--- src/rtl/freelist.sv ---
// Physical-register free list: circular buffer of free tags with allocation head,
// free tail and retire head; rollback rewinds the allocation head to the retired state.
module freelist #(
    parameter int PRF_ENTRIES = 64,
    parameter int RAT_ENTRIES = 32,
    parameter int SCALAR      = 2,
    localparam int FL_ENTRIES = PRF_ENTRIES - RAT_ENTRIES,
    localparam int TAG_W      = $clog2(PRF_ENTRIES),
    localparam int CNT_W      = $clog2(FL_ENTRIES + 1),
    localparam int IDX_W      = $clog2(FL_ENTRIES),
    localparam int PTR_W      = IDX_W + 1
) (
    input  logic                          i_clock,
    input  logic                          i_reset,
    input  logic                          i_rollback,
    input  logic [SCALAR-1:0]             i_alloc_en,
    output logic [SCALAR-1:0][TAG_W-1:0]  o_free_tag,
    output logic [SCALAR-1:0]             o_free_valid,
    output logic [CNT_W-1:0]              o_free_count,
    input  logic [SCALAR-1:0]             i_retire_en,
    input  logic [SCALAR-1:0][TAG_W-1:0]  i_retire_tag
);

    logic [TAG_W-1:0]  r_entry [FL_ENTRIES];
    logic [PTR_W-1:0]  r_head;
    logic [PTR_W-1:0]  r_tail;
    logic [PTR_W-1:0]  r_rhead;

    logic [PTR_W-1:0]  w_count;
    logic [PTR_W-1:0]  w_alloc_n;
    logic [PTR_W-1:0]  w_ret_n;
    logic              w_take;
    logic [IDX_W-1:0]  w_wr_idx [SCALAR];

    // The wrap bit makes tail - head distinguish full (FL_ENTRIES) from empty (0).
    assign w_count      = r_tail - r_head;
    assign o_free_count = CNT_W'(w_count);

    genvar gi;
    generate
        for (gi = 0; gi < SCALAR; gi++) begin : g_read
            assign o_free_tag[gi]   = r_entry[r_head[IDX_W-1:0] + IDX_W'(gi)];
            assign o_free_valid[gi] = (w_count > PTR_W'(gi));
        end
    endgenerate

    // Grants must be contiguous from slot 0 and backed by a valid free tag.
    always_comb begin
        w_alloc_n = '0;
        w_take    = 1'b1;
        w_ret_n   = '0;
        for (int s = 0; s < SCALAR; s++) begin
            w_take      = w_take & i_alloc_en[s] & o_free_valid[s];
            w_alloc_n   = w_alloc_n + PTR_W'(w_take);
            w_wr_idx[s] = r_tail[IDX_W-1:0] + w_ret_n[IDX_W-1:0];
            w_ret_n     = w_ret_n + PTR_W'(i_retire_en[s]);
        end
    end

    always_ff @(posedge i_clock) begin
        if (i_reset) begin
            for (int i = 0; i < FL_ENTRIES; i++) begin
                r_entry[i] <= TAG_W'(RAT_ENTRIES + i);
            end
            r_head  <= '0;
            r_rhead <= '0;
            r_tail  <= PTR_W'(FL_ENTRIES);
        end else begin
            for (int s = 0; s < SCALAR; s++) begin
                if (i_retire_en[s]) begin
                    r_entry[w_wr_idx[s]] <= i_retire_tag[s];
                end
            end
            r_tail  <= r_tail + w_ret_n;
            r_rhead <= r_rhead + w_ret_n;
            if (i_rollback) begin
                r_head <= r_rhead + w_ret_n;
            end else begin
                r_head <= r_head + w_alloc_n;
            end
        end
    end

endmodule

--- config.mk ---
export PLATFORM = ihp-sg13g2
export DESIGN_NAME = freelist
export DESIGN_NICKNAME = d
export VERILOG_FILES = /design/src/rtl/freelist.sv
export SDC_FILE = /design/constraint.sdc
export NUM_CORES = 1
export LEC_CHECK = 0
export BUFFER_PORTS_ARGS = -buffer_cell sg13g2_buf_2
export CAP_MARGIN = 20
export CORE_UTILIZATION = 40
export DETAILED_ROUTE_END_ITERATION = 7
export GPL_ROUTABILITY_DRIVEN = 0
export GPL_TIMING_DRIVEN = 0
export SETUP_SLACK_MARGIN = 0.05
export SLEW_MARGIN = 20
export SYNTH_ARGS = -nofsm -noshare
export SYNTH_HDL_FRONTEND = slang
export SYNTH_SLANG_ARGS = --single-unit
--- constraint.sdc ---
create_clock -name i_clock -period 2.3 [get_ports i_clock]
set_input_delay 0.115 -clock i_clock [delete_from_list [all_inputs] [get_ports i_clock]]
set_output_delay 0.115 -clock i_clock [all_outputs]
set_load 0.03 [all_outputs]
==> results of run 1 <==
stage by stage:
step                setup TNS (ns)  power (uW)  cells
floorplan                        0        6110   1433
global placement                 0        6570   1459
detailed placement           -3.22        6630   1535
CTS                              0        9740   1570
global route                     0       10000   1571
finish                           0        9820   1571
cell usage in the layout, fill, tap and decap left out, types with 2 or more instances in the layout:
cell,n
and2_1,3
buf_1,123
mux2_2,3
xnor2_1,13
a21oi_1,10
nand2_2,2
buf_8,23
nor2_1,71
buf_2,53
or2_1,7
nor2b_1,111
nor3_2,22
buf_4,15
or3_1,4
inv_1,31
nand4_1,2
buf_16,30
dfrbpq_1,210
o21ai_1,15
nor2_2,30
and3_1,4
nand2b_1,17
mux4_1,116
nand2_1,177
nand3_1,9
a221oi_1,116
mux2_1,19
tiehi,210
xor2_1,13
nand3b_1,4
nor3_1,17
a22oi_1,84
layout make-up:
type | count | share of cell area (%)
buffer | 106 | 3.50
inverter | 33 | 0.673
sequential | 210 | 37.0
multi-input combinational | 874 | 44.2
timing repair buffer | 104 | 3.93
tie | 210 | 5.49
clock buffer | 34 | 5.16
state kept, by name, indices dropped and copies added, names as in the netlist:
register / count
r_head: 6
r_tail: 6
r_entry: 192
r_rhead: 6
kinds of logic after synthesis:
kind of cell | count (synthesis) | synth area share (%)
xor gates and xnor gates | 26 | 1.60
AOI/OAI and AO/OA | 226 | 12.0
and+or+nand+nor | 484 | 17.7
DFF | 210 | 43.6
muxes | 138 | 20.4
buffers and inverters | 139 | 4.66
other | 1 | 0.0307
worst max-delay path, cell delays in order (launching register included):
cell and delay, ns:
dfrbpq_1 0.18, buf_8 0.08, buf_1 0.15, buf_4 0.21, buf_1 0.18, buf_2 0.22, mux4_1 0.21, mux4_1 0.26
mux2_1 0.16, buf_2 0.12
power by group through the flow:
stage               registers (uW)  logic (uW)  clock network [uW]
global placement              4850        1720                   0
CTS                           4810        1820                3100
finish                        4820        1890                3110
detailed placement            4850        1780                   0
global route                  4820        1950                3240
floorplan                     4830        1270                   0
how the worst max path moves through the flow:
stage                         start              to  slack [ns]  depth (start not counted)
after global placement    r_head[1]   o_free_tag[8]        0.07                          8
after floorplan           r_tail[0]       r_head[5]        0.50                         13
final                     r_head[0]   o_free_tag[0]        0.10                          9
after detailed placement  r_head[1]   o_free_tag[8]       -0.44                         11
after CTS                 r_head[1]   o_free_tag[8]       0.007                         11
after global routing      r_tail[1]  r_entry[13][2]        0.05                         10
timing repair:
item,in CTS,in global routing
setup buffers,1,1
pin swaps,0,3
setup endpoints to repair,25,42
gates resized for setup,62,26
hold buffers,0,0
per-layer routing:
layer | up-vias | track usage, %
Metal1 | 5377 | -
Metal2 | 5617 | 26.9
Metal3 | 767 | 19.6
Metal4 | 59 | 1.94
Metal5 | - | 0.0448
==> impl_metrics.env, run 1 <==
export IMPL_period_share_pct=95.6
export IMPL_regArea_sq_um=10300
export IMPL_route_layer_metal2_wl_mm=31.4
export IMPL_via_per_inst=7.52
export IMPL_p_sw_uw=2140
export IMPL_postSynthCellCount=1224
export IMPL_synthTopCellsByArea="dfrbpq_1, mux4_1, a221oi_1"
export IMPL_grt_overflow=0
export IMPL_cap_violations=0
export IMPL_vias=11820
export IMPL_required_ns=2.18
export IMPL_post_dp_hpwl_mm=56.2
export IMPL_drv_slew=0
export IMPL_tap_cells=0
export IMPL_reg2reg_from="r_tail[1]"
export IMPL_max_slew_margin_pct=80.0
export IMPL_ys_seq_area_share_pct=43.6
export IMPL_min_period_ns=2.20
export IMPL_core_sq_um=57700
export IMPL_rr_endpoint="r_entry[12][3]"
export IMPL_status="finished, final reports clean"
export IMPL_ys_flop_type="dfrbpq_1"
export IMPL_final_hold_violation_count=0
export IMPL_irDropWorstVdd_uv=8890
export IMPL_worst_skew_pair_late_latency_ns=0.31
export IMPL_synth_most_common_cell="dfrbpq_1"
export IMPL_hp_class="in -> reg"
export IMPL_die_x_um=278
export IMPL_critPathLaunchType="flip-flop"
export IMPL_hold_ws_ns=0.0175
export IMPL_crit_type="reg -> out"
export IMPL_io_pins=39
export IMPL_synth_top_cells_by_count="dfrbpq_1, nand2_1, a221oi_1, mux4_1, nor2b_1"
export IMPL_wire_per_inst_um=45.6
export IMPL_crit_path_max_fanout=8
export IMPL_drive_above_1_share_pct=11.6
export IMPL_drc_errors=0
export IMPL_fmax_ghz=0.455
export IMPL_n_fill_cell=3293
export IMPL_utilization_pct=48.1
export IMPL_area_growth_pct=17.6
export IMPL_p_int_uw=7680
export IMPL_numCtsBuffers=32
export IMPL_grt_usage_pct=11.9
export IMPL_synth_seq_cells=210
export IMPL_rsz0062_at_grt="no"
export IMPL_ant_nets=0
export IMPL_r2r_setup_slack_ns=0.10
export IMPL_endpoint_kind="output pin"
export IMPL_nets=1590
export IMPL_multi_input_area_sq_um=12300
export IMPL_timing_critical_path_arrival_ns=2.08
export IMPL_cts_root_buf="buf_8"
export IMPL_place_area_sq_um=25900
export IMPL_worst_slack_ns=0.102
export IMPL_die_area_sq_um=77300
export IMPL_hold_start="i_retire_tag[1]"
export IMPL_synth_area_per_cell_sq_um=19.3
export IMPL_ys_warn_count=1
export IMPL_fin_skew_ns=0.00985
export IMPL_dr_max_layer_used="Metal5"
export IMPL_final_area_sq_um=27800
export IMPL_p_per_area_nw_per_um2=354
export IMPL_netlist_cell_type_count=39
export IMPL_drt_iter0_drc=1241
export IMPL_p_clk_share_pct=31.7
export IMPL_worst_pin_slew_ns=0.502
export IMPL_leakage_uw=2.03
export IMPL_wl_metal4_mm=7.50
export IMPL_totalWireLength_mm=71.7
export IMPL_worstHoldPathCells=3
export IMPL_pwr_share_comb_pct=19.2
export IMPL_clk_path_buf_depth=3
export IMPL_first_pass_iters=5
export IMPL_grt_pass1_vias=11471
export IMPL_die_h_um=278
export IMPL_worstRegToRegCells=10
export IMPL_cts_tree="done"
export IMPL_drv_fanout=0
export IMPL_n_antenna_cell=0
export IMPL_syn_cell_area_sq_um=23600
export IMPL_antenna_found_initial=0
export IMPL_seqPwrFrac_pct=49.1
export IMPL_start_util_pct=40.9
export IMPL_min_delay_worst_endpoint="r_entry[31][1]"
export IMPL_setup_viol=0
export IMPL_sw_frac_of_total_pct=21.7
export IMPL_wl_metal3_mm=32.2
export IMPL_grt_pass1_wl_mm=99.8
export IMPL_cts_clk_slew_worst_paths_ns=0.03
export IMPL_num_rows=63
export IMPL_synth_top_area_share_pct=43.6
export IMPL_synth_top_area_cell="dfrbpq_1"
export IMPL_grt_max_degree=9
export IMPL_htree_levels=2
export IMPL_post_place_ws_ns=-0.438
export IMPL_cts_sinks=210
export IMPL_numPortBuffers=26
No activity file was read; power rests on OpenSTA's default activity.
==> inputs of run 2 (changes only) <==
Settings changed: CELL_PAD_IN_SITES_DETAIL_PLACEMENT set to 2, CELL_PAD_IN_SITES_GLOBAL_PLACEMENT set to 2, CTS_CLUSTER_SIZE set to 4, PLACE_DENSITY_LB_ADDON set to 0.1.
Clock period 2.3 ns to 2.2 ns, I/O delays scaled along.
==> impl_metrics.env, run 2 (same netlist as run 1, synthesis figures left out) <==
export IMPL_status="finished, final reports clean"
export IMPL_start_util_pct=40.9
export IMPL_grt_usage_pct=13.8
export IMPL_final_hold_violation_count=0
export IMPL_post_place_ws_ns=-0.630
export IMPL_utilization_pct=51.1
export IMPL_ant_nets=0
export IMPL_cts_sinks=210
export IMPL_cts_tree="done"
export IMPL_worst_pin_slew_ns=0.511
export IMPL_max_slew_margin_pct=79.6
export IMPL_drive_above_1_share_pct=15.7
export IMPL_endpoint_kind="output pin"
export IMPL_drc_errors=0
export IMPL_crit_type="reg -> out"
export IMPL_drt_iter0_drc=986
export IMPL_htree_levels=3
export IMPL_grt_max_degree=9
export IMPL_core_sq_um=57700
export IMPL_period_share_pct=95.4
export IMPL_fmax_ghz=0.477
export IMPL_drv_slew=0
export IMPL_final_common_cell="tiehi"
export IMPL_dr_max_layer_used="Metal5"
export IMPL_required_ns=2.09
export IMPL_io_pins=39
export IMPL_die_area_sq_um=77300
export IMPL_antenna_found_initial=0
export IMPL_totalWireLength_mm=82.4
export IMPL_drv_fanout=0
export IMPL_layout_common_cells="tiehi, dfrbpq_1, nand2_1, a221oi_1, mux4_1"
export IMPL_cts_clk_slew_worst_paths_ns=0.02
export IMPL_die_h_um=278
export IMPL_cap_violations=0
export IMPL_numPortBuffers=26
export IMPL_irDropWorstVdd_uv=10300
export IMPL_p_per_area_nw_per_um2=431
export IMPL_min_period_ns=2.10
export IMPL_tap_cells=0
export IMPL_hp_class="in -> reg"
export IMPL_num_rows=63
export IMPL_n_antenna_cell=0
export IMPL_route_layer_metal2_wl_mm=40.0
export IMPL_worst_slack_ns=0.102
export IMPL_wire_per_inst_um=51.0
export IMPL_leakage_uw=1.94
export IMPL_via_per_inst=7.22
export IMPL_grt_pass1_wl_mm=114
export IMPL_cts_root_buf="buf_8"
export IMPL_regMostFlops="r_entry"
export IMPL_grt_overflow=0
export IMPL_crit_path_max_fanout=8
export IMPL_timing_critical_path_arrival_ns=1.99
export IMPL_die_x_um=278
export IMPL_vias=11658
export IMPL_rsz0062_at_grt="yes"
export IMPL_grt_pass1_vias=12287
export IMPL_numCtsBuffers=62
export IMPL_fin_skew_ns=0.0206
export IMPL_nets=1631
export IMPL_largest_register_ffs=192
export IMPL_wl_metal3_mm=38.1
export IMPL_wl_metal4_mm=4.26
export IMPL_critPathLaunchType="flip-flop"
export IMPL_worst_skew_pair_late_latency_ns=0.35
export IMPL_setup_viol=0
export IMPL_clk_path_buf_depth=3
export IMPL_post_dp_hpwl_mm=63.2
export IMPL_first_pass_iters=4
export IMPL_area_growth_pct=24.9
## run 2: cell types whose count changed in the layout (fill, tap and decap cells not counted), moves of 8 or more
| cell | before | now |
|---|---|---|
| buf_4 | 15 | 23 |
| nor2_2 | 30 | 38 |
| buf_16 | 30 | 57 |
| buf_8 | 23 | 35 |
| nor2_1 | 71 | 63 |
| buf_1 | 123 | 113 |
## run 2: worst paths after layout
| path | slack, ns | endpoint | start | cells past startpoint |
|---|---|---|---|---|
| max | 0.10 | o_free_tag[2] | r_head[1] | 8 |
| min | 0.03 | r_entry[30][0] | i_retire_tag[0] | 3 |
| max reg2reg | 0.10 | r_entry[16][4] | r_tail[3] | 10 |
| min reg2reg | 0.29 | r_entry[13][1] | r_entry[13][1] | 2 |
## run 2: repair_timing
action                                  CTS  global route
pin swaps                                 1             4
hold buffers                              4             0
setup buffers                             2             8
endpoints found under the setup margin   95            97
resized for setup                       102            45
hold endpoints to repair                  4             0
## run 2: power breakdown
group          internal [uW]  switching (uW)
sequential              4990            55.7
combinational           1030            1050
clock                   3960            1640
total                   9980            2740
## run 2: worst max-delay path, stage by stage, from the launching register on
cell and delay (ns):
dfrbpq_2 0.21, buf_2 0.11, buf_8 0.10, buf_1 0.19, buf_8 0.17, mux4_1 0.27
mux4_1 0.25, mux2_1 0.20, buf_4 0.12
## run 2: area by class of cell
cell class | instances | area, sq um
clock inverter | 1 | 7.26
timing repair buffer | 116 | 1350
clock buffer | 65 | 2750
fill | 3447 | 28200
tie | 210 | 1520
buffer | 105 | 1020
sequential | 210 | 10300
multi-input combinational | 874 | 12400
inverter | 33 | 187
## run 2: per-layer routing
layer,GRT usage (%),up-vias
Metal5,0,-
Metal4,0.937,6
Metal3,23.2,399
Metal2,32.1,5781
Metal1,-,5472
## run 2: metrics by stage
stage	std cells	cell area, sq um	power, uW	TNS (ns)	hold slack (ns)
after CTS	1606	29200	12600	0	0.000595
after global routing	1614	29500	13000	0	0.00655
after detailed placement	1535	25900	6980	-12.89	0.293
after global placement	1459	25400	6910	-0.797	0.284
final	1614	29500	12700	0	0.0274
after floorplan	1433	25100	6380	0	0.214
==> inputs of run 3 (changes only) <==
Settings changed: CORE_MARGIN set to 25.
Clock period 2.2 ns to 2.35 ns, I/O delays scaled along.
==> impl_metrics.env, run 3 (same netlist as run 1, synthesis figures left out) <==
export IMPL_status="finished, final reports clean"
export IMPL_hp_class="in -> reg"
export IMPL_n_antenna_cell=0
export IMPL_cts_sinks=210
export IMPL_nets=1621
export IMPL_worst_slack_ns=0.119
export IMPL_drt_iter0_drc=870
export IMPL_grt_overflow=0
export IMPL_grt_pass1_vias=12425
export IMPL_wire_per_inst_um=51.4
export IMPL_busiest_layer="Metal2"
export IMPL_grt_max_degree=9
export IMPL_wl_metal4_mm=3.72
export IMPL_irDropWorstVdd_uv=7880
export IMPL_numPortBuffers=26
export IMPL_reg2reg_from="r_tail[1]"
export IMPL_die_h_um=293
export IMPL_min_delay_worst_endpoint="r_entry[31][5]"
export IMPL_worstHoldPathCells=3
export IMPL_n_fill_cell=3472
export IMPL_vias=11636
export IMPL_setup_viol=0
export IMPL_drc_errors=0
export IMPL_tap_cells=0
export IMPL_critPathLaunchType="flip-flop"
export IMPL_die_x_um=293
export IMPL_path_cells="buf_2 -> buf_4 -> buf_4 -> nand3_1 -> xor2_1 -> buf_1 -> buf_4 -> nand2b_1 -> o21ai_1 -> a21oi_1 -> mux2_1 -> buf_2"
export IMPL_period_share_pct=95.0
export IMPL_place_area_sq_um=25900
export IMPL_antenna_found_initial=0
export IMPL_crit_path_max_fanout=8
export IMPL_final_common_cell="tiehi"
export IMPL_drv_slew=0
export IMPL_cap_violations=0
export IMPL_worst_skew_pair_late_latency_ns=0.34
export IMPL_area_growth_pct=23.4
export IMPL_required_ns=2.23
export IMPL_r2r_setup_slack_ns=0.19
export IMPL_worst_path_max_delay_cell="buf_4"
export IMPL_hold_start="i_retire_tag[5]"
export IMPL_endpoint_kind="output pin"
export IMPL_grt_usage_pct=12.4
export IMPL_regMostFlops="r_entry"
export IMPL_first_pass_iters=5
export IMPL_totalWireLength_mm=82.4
export IMPL_cts_clk_slew_worst_paths_ns=0.02
export IMPL_cts_root_buf="buf_8"
export IMPL_slowest_delay_ns=0.20
export IMPL_clk_path_buf_depth=3
export IMPL_numCtsBuffers=62
export IMPL_cp_common_cell="buf_4"
export IMPL_leakage_uw=1.95
export IMPL_drive_above_1_share_pct=13.8
export IMPL_route_layer_metal2_wl_mm=40.5
export IMPL_worstRegToRegCells=10
export IMPL_largest_register_ffs=192
export IMPL_drv_fanout=0
export IMPL_io_pins=39
export IMPL_rsz0062_at_grt="no"
export IMPL_rr_endpoint="r_entry[24][5]"
export IMPL_grt_pass1_wl_mm=114
export IMPL_max_slew_margin_pct=81.0
export IMPL_die_area_sq_um=85900
export IMPL_timing_critical_path_arrival_ns=2.11
export IMPL_via_per_inst=7.25
export IMPL_final_hold_violation_count=0
export IMPL_layout_common_cells="tiehi, dfrbpq_1, nand2_1, buf_1"
export IMPL_gr_usage_metal4_pct=1.06
export IMPL_p_per_area_nw_per_um2=407
export IMPL_start_util_pct=40.9
export IMPL_post_dp_hpwl_mm=64.0
export IMPL_ant_nets=0
export IMPL_fin_skew_ns=0.0165
export IMPL_post_place_ws_ns=-0.457
export IMPL_htree_levels=3
export IMPL_utilization_pct=50.5
export IMPL_crit_type="reg -> out"
export IMPL_wl_metal3_mm=37.9
export IMPL_final_area_sq_um=29100
export IMPL_core_sq_um=57700
export IMPL_min_period_ns=2.23
export IMPL_metal3_usage_pct=20.6
export IMPL_grt_metal2_usage_pct=28.6
export IMPL_num_rows=63
export IMPL_fmax_ghz=0.448
export IMPL_worst_pin_slew_ns=0.476
export IMPL_cts_tree="done"
==> run 3: cell count changes in the layout (fill, tap and decap cells not counted), sizes merged <==
cell  before  now
buf      282  272
==> run 3: per-stage QoR <==
step                      total power (uW)  instances  setup TNS (ns)  hold WS, ns
after global placement                6480       1459               0        0.282
after global routing                 12100       1604               0     0.000661
after CTS                            11800       1603               0      0.00200
final                                11900       1604               0       0.0259
after detailed placement              6540       1535           -4.58        0.290
after floorplan                       5980       1433               0        0.222
==> run 3: timing repair <==
action                                  4_1_cts  5_1_grt
hold endpoints to repair                      3        1
cloned                                        0        0
hold buffers                                  3        1
endpoints found under the setup margin       48       77
gates resized for setup                      64       28
setup buffers                                 0        0
==> run 3: power by group <==
group          switching (uW)  total (uW)  internal [uW]
clock                    1540        5250           3700
combinational             976        1890            916
sequential               52.2        4730           4670
total                    2570       11900           9300
==> run 3: worst max path at each step <==
stage | startpoint | to | cells after the start
after global routing | r_head[1] | o_free_tag[4] | 10
after floorplan | r_tail[0] | r_head[5] | 13
after detailed placement | r_head[1] | o_free_tag[9] | 11
after CTS | r_head[0] | o_free_tag[1] | 9
final | r_head[2] | o_free_tag[10] | 12
after global placement | r_head[1] | o_free_tag[0] | 7
==> run 3: cell type report <==
class,count,area (sq um),share of cell area [%]
clock buffers,65,2750,9.45
repair buffers,106,1130,3.89
plain buffers,105,951,3.26
flip-flops and latches,210,10300,35.3
clock inverters,1,7.26,0.0249
inverters,33,187,0.641
tie cells,210,1520,5.23
multi-input cells,874,12300,42.2
==> run 3: layer usage <==
metal | part of all wire [%] | vias up
Metal4 | 4.5 | 10
Metal1 | - | 5449
Metal2 | 49 | 5809
Metal5 | 0.34 | -
Metal3 | 46 | 368
==> run 3: critical path: cells and delay by family (launching register included) <==
family                    cells  cell delay (ns)
DFF                           1             0.17
xor gates and xnor gates      1             0.13
AOI/OAI and AO/OA             2             0.20
muxes                         1             0.18
buffers and inverters         6             0.88
and+or+nand+nor               2             0.21
